`src/rtl/seq_alu_if.sv`:
```
// Request/response bundle for seq_alu: operation request handshake plus result,
// HI/LO and status outputs.
interface seq_alu_if #(
    parameter int WIDTH = 32,
    parameter int SHW   = 5
);
    logic             in_valid;
    logic             in_ready;
    logic [3:0]       alu_ctrl;
    logic [SHW-1:0]   shamt;
    logic [WIDTH-1:0] read_data_1;
    logic [WIDTH-1:0] alu_src_output;
    logic             out_valid;
    logic [WIDTH-1:0] alu_result;
    logic             zero;
    logic [WIDTH-1:0] hi;
    logic [WIDTH-1:0] lo;
    logic             busy;

    modport master (
        output in_valid, alu_ctrl, shamt, read_data_1, alu_src_output,
        input  in_ready, out_valid, alu_result, zero, hi, lo, busy
    );

    modport slave (
        input  in_valid, alu_ctrl, shamt, read_data_1, alu_src_output,
        output in_ready, out_valid, alu_result, zero, hi, lo, busy
    );
endinterface

```
`src/rtl/seq_alu.sv`:
```
// Sequential ALU: single-cycle logic/arith/shift ops plus iterative
// shift-add multiply and restoring divide writing the HI/LO pair.
module seq_alu #(
    parameter int WIDTH = 32,
    parameter int SHW   = 5
) (
    input  logic    clk,
    input  logic    reset,
    seq_alu_if.slave bus
);
    typedef enum logic [1:0] {IDLE, MUL, DIV, DONE} state_t;
    typedef enum logic [3:0] {
        OP_AND  = 4'b0000, OP_OR   = 4'b0001, OP_ADD  = 4'b0010, OP_XOR   = 4'b0011,
        OP_SLL  = 4'b0100, OP_SLTU = 4'b0101, OP_SUB  = 4'b0110, OP_SLT   = 4'b0111,
        OP_SRL  = 4'b1000, OP_SRA  = 4'b1001, OP_LUI  = 4'b1010, OP_MULT  = 4'b1011,
        OP_NOR  = 4'b1100, OP_MULTU = 4'b1101, OP_DIV = 4'b1110, OP_DIVU  = 4'b1111
    } op_t;

    state_t             state_q, state_d;
    logic [WIDTH-1:0]   result_q, result_d;
    logic               zero_q, zero_d;
    logic               out_valid_q, out_valid_d;
    logic [WIDTH-1:0]   hi_q, hi_d, lo_q, lo_d;
    logic [2*WIDTH-1:0] acc_q, acc_d;
    logic [WIDTH-1:0]   opnd_q, opnd_d;
    logic [SHW-1:0]     cnt_q, cnt_d;
    logic               neg_q, neg_d, neg_rem_q, neg_rem_d, div0_q, div0_d;

    op_t                op;
    logic [WIDTH-1:0]   op_a, op_b, mag_a, mag_b, alu_out;
    logic               is_signed, a_neg, b_neg;
    logic [WIDTH:0]     mul_sum, div_shift, div_diff;
    logic [2*WIDTH-1:0] mul_next, div_next, mul_prod;
    logic [WIDTH-1:0]   div_quo, div_rem;

    assign op   = op_t'(bus.alu_ctrl);
    assign op_a = bus.read_data_1;
    assign op_b = bus.alu_src_output;

    always_comb begin
        alu_out = '0;
        case (op)
            OP_AND:  alu_out = op_a & op_b;
            OP_OR:   alu_out = op_a | op_b;
            OP_ADD:  alu_out = op_a + op_b;
            OP_XOR:  alu_out = op_a ^ op_b;
            OP_SLL:  alu_out = op_b << bus.shamt;
            OP_SLTU: alu_out = {{(WIDTH-1){1'b0}}, (op_a < op_b)};
            OP_SUB:  alu_out = op_a - op_b;
            OP_SLT:  alu_out = {{(WIDTH-1){1'b0}}, ($signed(op_a) < $signed(op_b))};
            OP_SRL:  alu_out = op_b >> bus.shamt;
            OP_SRA:  alu_out = $unsigned($signed(op_b) >>> bus.shamt);
            OP_LUI:  alu_out = op_b << (WIDTH/2);
            OP_NOR:  alu_out = ~(op_a | op_b);
            default: alu_out = '0;
        endcase
    end

    // Iterative datapath works on magnitudes; signs are re-applied on the last step.
    always_comb begin
        is_signed = (op == OP_MULT) || (op == OP_DIV);
        a_neg     = is_signed && op_a[WIDTH-1];
        b_neg     = is_signed && op_b[WIDTH-1];
        mag_a     = a_neg ? -op_a : op_a;
        mag_b     = b_neg ? -op_b : op_b;

        mul_sum   = {1'b0, acc_q[2*WIDTH-1:WIDTH]} + {1'b0, opnd_q};
        mul_next  = acc_q[0] ? {mul_sum, acc_q[WIDTH-1:1]} : {1'b0, acc_q[2*WIDTH-1:1]};
        mul_prod  = neg_q ? -mul_next : mul_next;

        div_shift = {acc_q[2*WIDTH-1:WIDTH], acc_q[WIDTH-1]};
        div_diff  = div_shift - {1'b0, opnd_q};
        div_next  = !div_diff[WIDTH] ? {div_diff[WIDTH-1:0], acc_q[WIDTH-2:0], 1'b1}
                                     : {div_shift[WIDTH-1:0], acc_q[WIDTH-2:0], 1'b0};
        div_quo   = div0_q ? '1 : (neg_q ? -div_next[WIDTH-1:0] : div_next[WIDTH-1:0]);
        div_rem   = neg_rem_q ? -div_next[2*WIDTH-1:WIDTH] : div_next[2*WIDTH-1:WIDTH];
    end

    always_comb begin
        state_d     = state_q;
        result_d    = result_q;
        zero_d      = zero_q;
        out_valid_d = 1'b0;
        hi_d        = hi_q;
        lo_d        = lo_q;
        acc_d       = acc_q;
        opnd_d      = opnd_q;
        cnt_d       = cnt_q;
        neg_d       = neg_q;
        neg_rem_d   = neg_rem_q;
        div0_d      = div0_q;
        case (state_q)
            IDLE: if (bus.in_valid) begin
                case (op)
                    OP_MULT, OP_MULTU: begin
                        acc_d   = {{WIDTH{1'b0}}, mag_b};
                        opnd_d  = mag_a;
                        neg_d   = a_neg ^ b_neg;
                        cnt_d   = SHW'(WIDTH-1);
                        state_d = MUL;
                    end
                    OP_DIV, OP_DIVU: begin
                        acc_d     = {{WIDTH{1'b0}}, mag_a};
                        opnd_d    = mag_b;
                        neg_d     = a_neg ^ b_neg;
                        neg_rem_d = a_neg;
                        div0_d    = (op_b == '0);
                        cnt_d     = SHW'(WIDTH-1);
                        state_d   = DIV;
                    end
                    default: begin
                        result_d    = alu_out;
                        zero_d      = (alu_out == '0);
                        out_valid_d = 1'b1;
                    end
                endcase
            end
            // The final iteration loads HI/LO directly so out_valid coincides with DONE.
            MUL: begin
                acc_d = mul_next;
                cnt_d = cnt_q - 1'b1;
                if (cnt_q == '0) begin
                    hi_d        = mul_prod[2*WIDTH-1:WIDTH];
                    lo_d        = mul_prod[WIDTH-1:0];
                    result_d    = mul_prod[WIDTH-1:0];
                    zero_d      = (mul_prod[WIDTH-1:0] == '0);
                    out_valid_d = 1'b1;
                    state_d     = DONE;
                end
            end
            DIV: begin
                acc_d = div_next;
                cnt_d = cnt_q - 1'b1;
                if (cnt_q == '0) begin
                    hi_d        = div_rem;
                    lo_d        = div_quo;
                    result_d    = div_quo;
                    zero_d      = (div_quo == '0);
                    out_valid_d = 1'b1;
                    state_d     = DONE;
                end
            end
            DONE:    state_d = IDLE;
            default: state_d = IDLE;
        endcase
    end

    always_ff @(posedge clk) begin
        if (reset) begin
            state_q     <= IDLE;
            result_q    <= '0;
            zero_q      <= 1'b1;
            out_valid_q <= 1'b0;
            hi_q        <= '0;
            lo_q        <= '0;
            acc_q       <= '0;
            opnd_q      <= '0;
            cnt_q       <= '0;
            neg_q       <= 1'b0;
            neg_rem_q   <= 1'b0;
            div0_q      <= 1'b0;
        end else begin
            state_q     <= state_d;
            result_q    <= result_d;
            zero_q      <= zero_d;
            out_valid_q <= out_valid_d;
            hi_q        <= hi_d;
            lo_q        <= lo_d;
            acc_q       <= acc_d;
            opnd_q      <= opnd_d;
            cnt_q       <= cnt_d;
            neg_q       <= neg_d;
            neg_rem_q   <= neg_rem_d;
            div0_q      <= div0_d;
        end
    end

    assign bus.in_ready   = (state_q == IDLE);
    assign bus.busy       = (state_q == MUL) || (state_q == DIV);
    assign bus.out_valid  = out_valid_q;
    assign bus.alu_result = result_q;
    assign bus.zero       = zero_q;
    assign bus.hi         = hi_q;
    assign bus.lo         = lo_q;
endmodule

```
`src/flat_wrapper.sv`:
```
// flat-port wrapper written by rule: the top's interface ports become plain ports
module seq_alu_flat 
#(
    parameter int WIDTH = 32,
    parameter int SHW   = 5
)
  (clk, reset, bus_in_valid, bus_alu_ctrl, bus_shamt, bus_read_data_1, bus_alu_src_output, bus_in_ready, bus_out_valid, bus_alu_result, bus_zero, bus_hi, bus_lo, bus_busy);
  seq_alu_if #(.WIDTH(WIDTH), .SHW(SHW)) bus_i ();
  input  logic clk;
  input  logic reset;
  input wire logic [$bits(bus_i.in_valid)-1:0] bus_in_valid;
  input wire logic [$bits(bus_i.alu_ctrl)-1:0] bus_alu_ctrl;
  input wire logic [$bits(bus_i.shamt)-1:0] bus_shamt;
  input wire logic [$bits(bus_i.read_data_1)-1:0] bus_read_data_1;
  input wire logic [$bits(bus_i.alu_src_output)-1:0] bus_alu_src_output;
  output wire logic [$bits(bus_i.in_ready)-1:0] bus_in_ready;
  output wire logic [$bits(bus_i.out_valid)-1:0] bus_out_valid;
  output wire logic [$bits(bus_i.alu_result)-1:0] bus_alu_result;
  output wire logic [$bits(bus_i.zero)-1:0] bus_zero;
  output wire logic [$bits(bus_i.hi)-1:0] bus_hi;
  output wire logic [$bits(bus_i.lo)-1:0] bus_lo;
  output wire logic [$bits(bus_i.busy)-1:0] bus_busy;
  assign bus_i.in_valid = bus_in_valid;
  assign bus_i.alu_ctrl = bus_alu_ctrl;
  assign bus_i.shamt = bus_shamt;
  assign bus_i.read_data_1 = bus_read_data_1;
  assign bus_i.alu_src_output = bus_alu_src_output;
  assign bus_in_ready = bus_i.in_ready;
  assign bus_out_valid = bus_i.out_valid;
  assign bus_alu_result = bus_i.alu_result;
  assign bus_zero = bus_i.zero;
  assign bus_hi = bus_i.hi;
  assign bus_lo = bus_i.lo;
  assign bus_busy = bus_i.busy;
  seq_alu #(.WIDTH(WIDTH), .SHW(SHW)) u_core (.clk(clk), .reset(reset), .bus(bus_i));
endmodule
```
`config.mk`:
```
export PLATFORM = asap7
export DESIGN_NAME = seq_alu_flat
export DESIGN_NICKNAME = d
export VERILOG_FILES = /design/src/rtl/seq_alu_if.sv /design/src/rtl/seq_alu.sv /design/src/flat_wrapper.sv
export SDC_FILE = /design/constraint.sdc
export NUM_CORES = 2
export LEC_CHECK = 0
export ABC_AREA = 1
export BUFFER_PORTS_ARGS = -buffer_cell BUFx2_ASAP7_75t_R
export CORE_MARGIN = 2
export CORE_UTILIZATION = 45
export CORNER = BC
export CTS_BUF_LIST = BUFx4_ASAP7_75t_R BUFx8_ASAP7_75t_R
export DETAILED_ROUTE_END_ITERATION = 8
export PLACE_DENSITY = 0.62
export SETUP_SLACK_MARGIN = 15.0
export SYNTH_ARGS = -nofsm -noshare
export SYNTH_HDL_FRONTEND = slang
export SYNTH_SLANG_ARGS = --single-unit
```
`constraint.sdc`:
```
# times in ps, capacitances in fF
create_clock -name clk -period 660 [get_ports clk]
set_clock_uncertainty 5 [all_clocks]
set_input_delay 132 -clock clk [delete_from_list [all_inputs] [get_ports clk]]
set_output_delay 132 -clock clk [all_outputs]
set_load 5 [all_outputs]
```
==> impl_metrics.toml <==
[status]
status = "finished, violations left"
failed_checks = "slew limit"

[min_path]
min-delay-start = "u_core.bus.lo[17]"
holdPathEnd = "u_core.bus.lo[17]"
hold_class = "reg -> reg"
min_path_cells = 1

[clock_tree]
cts_setup_buffers = 0
hold_buffers = 0
cts_resized = 0
htreeDepth = 1
path_clk_slew_ps = 12
cts_buffers = 27
cts.sinks = 204
cts_buffer_depth = 3
tritoncts = "built"
clk_latency_ps = 69
root_buffer = "BUFx8"

[timing]
setup-tns-final_ps = 0
slew_viol_final = 20
period_share_pct = 80.11
fmax_mhz = 1891
rsz0062_at_grt = "no"
worst_pin_slew_ps = 341.5
slew_headroom_pct = -6.706
hold_ws_ps = 37.56
post-route-min-period_ps = 528.7
finalSetupViolCount = 0
finalHoldViolations = 0

[power_and_ir_drop]
p_int_mw = 2.950
p_leak_nw = 340.4
clockPowerShare_pct = 7.0
ir_drop_v = 0.006588
p_comb_share_pct = 79.2
total_power_mw = 6.716
power_density_nw_per_um2 = 13220
switching_share_pct = 56.07
p_switching_mw = 3.766
p_seq_share_pct = 13.8

[place]
place_hpwl_um = 13150
place.gp.congestion = 0.6705
io_buffers = 175
placed_cell_area_um2 = 500.4
dp_cells = 4945

[critical_path]
worst-setup-path-type = "reg -> reg"
ff2ff_setup_slack_ps = 131
slowest_delay_ps = 59
timing.rr.end = "u_core.bus.hi[29]"
cp_top_family = "simple AND/OR/NAND/NOR gates"
r2r_start = "u_core.acc_q[31]"
startpoint_type = "flop"
critPathMaxFanout = 19
cpMaxStageDelayCell = "NAND2x2"
r2r_cells = 23
cp_cell_sequence = "INVx1 > NOR2x1 > FAx1 > INVx1 > NOR2x1 > OAI21x1 > OAI21x1 > NAND2x1 > AOI21x1 > OAI21x1 > NAND2x2 > BUFx3 > NAND2x1 > NAND2x2 > NOR2x2 > NAND2x2 > OAI21x1 > NAND3x2 > NOR2x2 > NAND2x2 > AND2x4 > NOR2x2 > AOI21x1"
worstPathArrival_ps = 584
required_ps = 715
critPathCaptureType = "flop"
crit_buf_inv = 3

[layout]
finalNonFillerCells = 4993
nets = 4748
syn_to_final_growth_pct = 2.153
n_antenna_cell = 0
final_cell_area_um2 = 507.9
drive_gt1_share_pct = 26.48

[logic_synthesis]
synth_most_common_cell = "INVx1"
synth_top_area_share_pct = 11.97
synthTopCellsByArea = "DFFHQNx1, NAND2x1, AOI21x1, NOR2x1, OAI21x1"
synth_area_um2 = 497.2
synth_common_cells = "INVx1, NAND2x1, NOR2x1, AO21x1, AOI21x1"
yosysSeqAreaShare_pct = 11.97
synth-async-reset-ratio_pct = 0
synth_top_area_cell = "DFFHQNx1"
synth_cells = 4713
synth_ff_type = "DFFHQNx1"
syn_nets = 4793
synth_seq_cells = 204
avgSynthCellArea_um2 = 0.1055
synthDistinctLibCells = 49
yosys_warnings = 1

[die]
initial_core_util_pct = 45.52
die_w_um = 37.24
die-area_um2 = 1387
design.core.area_um2 = 1092
die_h_um = 37.24
rows = 122
io_pins = 176

[routing]
drt-vias-per-instance = 8.497
ant_nets = 0
routedWlPerCell_um = 3.227
drtIter0Drc = 1033
wl_um = 16110
drc_errors = 0
drtPass1Iterations = 5
wl_m4_um = 2073
dr_wl_m3_um = 7876
wirelength_m2_um = 5757
num_vias = 42430

[grt]
grt_overflow = 0
grt_pass1_vias = 36360
grt_max_degree = 81
grt_use_total_pct = 13.34
grt_first_pass_wirelength_um = 22960

[run]
drv_cap = 0
-- registers in the layout, indices dropped and copies added, names as in the netlist --
signal,cells
u_core.opnd_q,32
u_core.neg_q,1
u_core.bus.alu_result,32
u_core.neg_rem_q,1
u_core.div0_q,1
u_core.bus.hi,32
u_core.bus.out_valid,1
u_core.bus.zero,1
u_core.acc_q,64
u_core.cnt_q,5
u_core.state_q,2
u_core.bus.lo,32
-- stage by stage --
| stage | utilization [%] | setup WS, ps |
|---|---|---|
| final | 46.50 | 131.3 |
| after global routing | 46.50 | 112.5 |
| after CTS | 46.50 | 140.4 |
| after detailed placement | 45.82 | 120.0 |
| after global placement | 45.82 | 126.9 |
| after floorplan | - | 203.9 |
-- how the worst max path moves through the flow --
stage,start,end,depth (start not counted)
floorplan,bus_alu_src_output[2],u_core.acc_q[25],15
global placement,bus_alu_ctrl[0],u_core.bus.zero,20
detailed placement,bus_alu_ctrl[0],u_core.bus.zero,20
CTS,u_core.acc_q[31],u_core.bus.zero,23
global route,u_core.acc_q[31],u_core.bus.hi[29],23
finish,u_core.acc_q[31],u_core.bus.hi[29],23
-- layout by cell type, fill, tap and decap left out, types with 4 or more instances in the layout --
master    count
INVx1       594
NAND2x1     572
NOR2x1      491
AO21x1      425
AOI21x1     383
OAI21x1     321
AND2x2      287
OA21x2      227
XOR2x2      206
DFFHQNx1    204
BUFx2       174
AND3x1      107
AOI221x1     89
OA211x2      73
XNOR2x2      54
NAND3x1      51
AO221x1      43
BUFx3        42
OR2x2        38
BUFx8        36
OR4x1        28
INVx2        23
AOI22x1      23
NOR3x1       21
AND4x1       18
AO22x1       16
NAND2x2      15
NOR2x2       14
AOI211x1     14
MAJx2        12
OR5x1        11
AND5x1       10
AO32x1        8
BUFx6f        8
BUFx4         7
OA22x2        6
OR3x1         6
AND2x4        5
OAI22x1       4
FAx1          4
-- logic make-up after synthesis --
logic type	after synthesis	synth area share [%]
buffers and inverters	917	10.21
flip-flops	204	11.97
XOR/XNOR	263	8.493
AND/OR/NAND/NOR	1678	31.38
adder cells (fa/ha/maj)	16	0.4810
AO/OA/AOI/OAI	1635	37.47
-- area by class of cell --
class	count	area, µm²
clock inverters	5	0.4082
multi-input cells	3592	387.0
repair buffers	224	17.53
clock buffers	43	7.013
fillers	6274	584.3
well taps	306	8.923
inverters	619	27.50
flip-flops and latches	204	59.49
-- per-layer routing --
metal  global-route usage (%)  part of all wire [%]
M7                          0                     0
M6                          0                 0.037
M5                      2.096                   2.5
M4                      4.018                    13
M3                      27.81                    49
M2                      30.51                    36
-- power groups by stage --
stage | Combinational [mW] | Sequential (mW) | Clock, mW
global route | 5.52 | 0.936 | 0.489
global placement | 5.24 | 0.941 | 0
CTS | 5.27 | 0.926 | 0.473
floorplan | 4.79 | 0.847 | 0
detailed placement | 5.26 | 0.941 | 0
finish | 5.32 | 0.926 | 0.471
No activity file was read; power rests on OpenSTA's default activity.
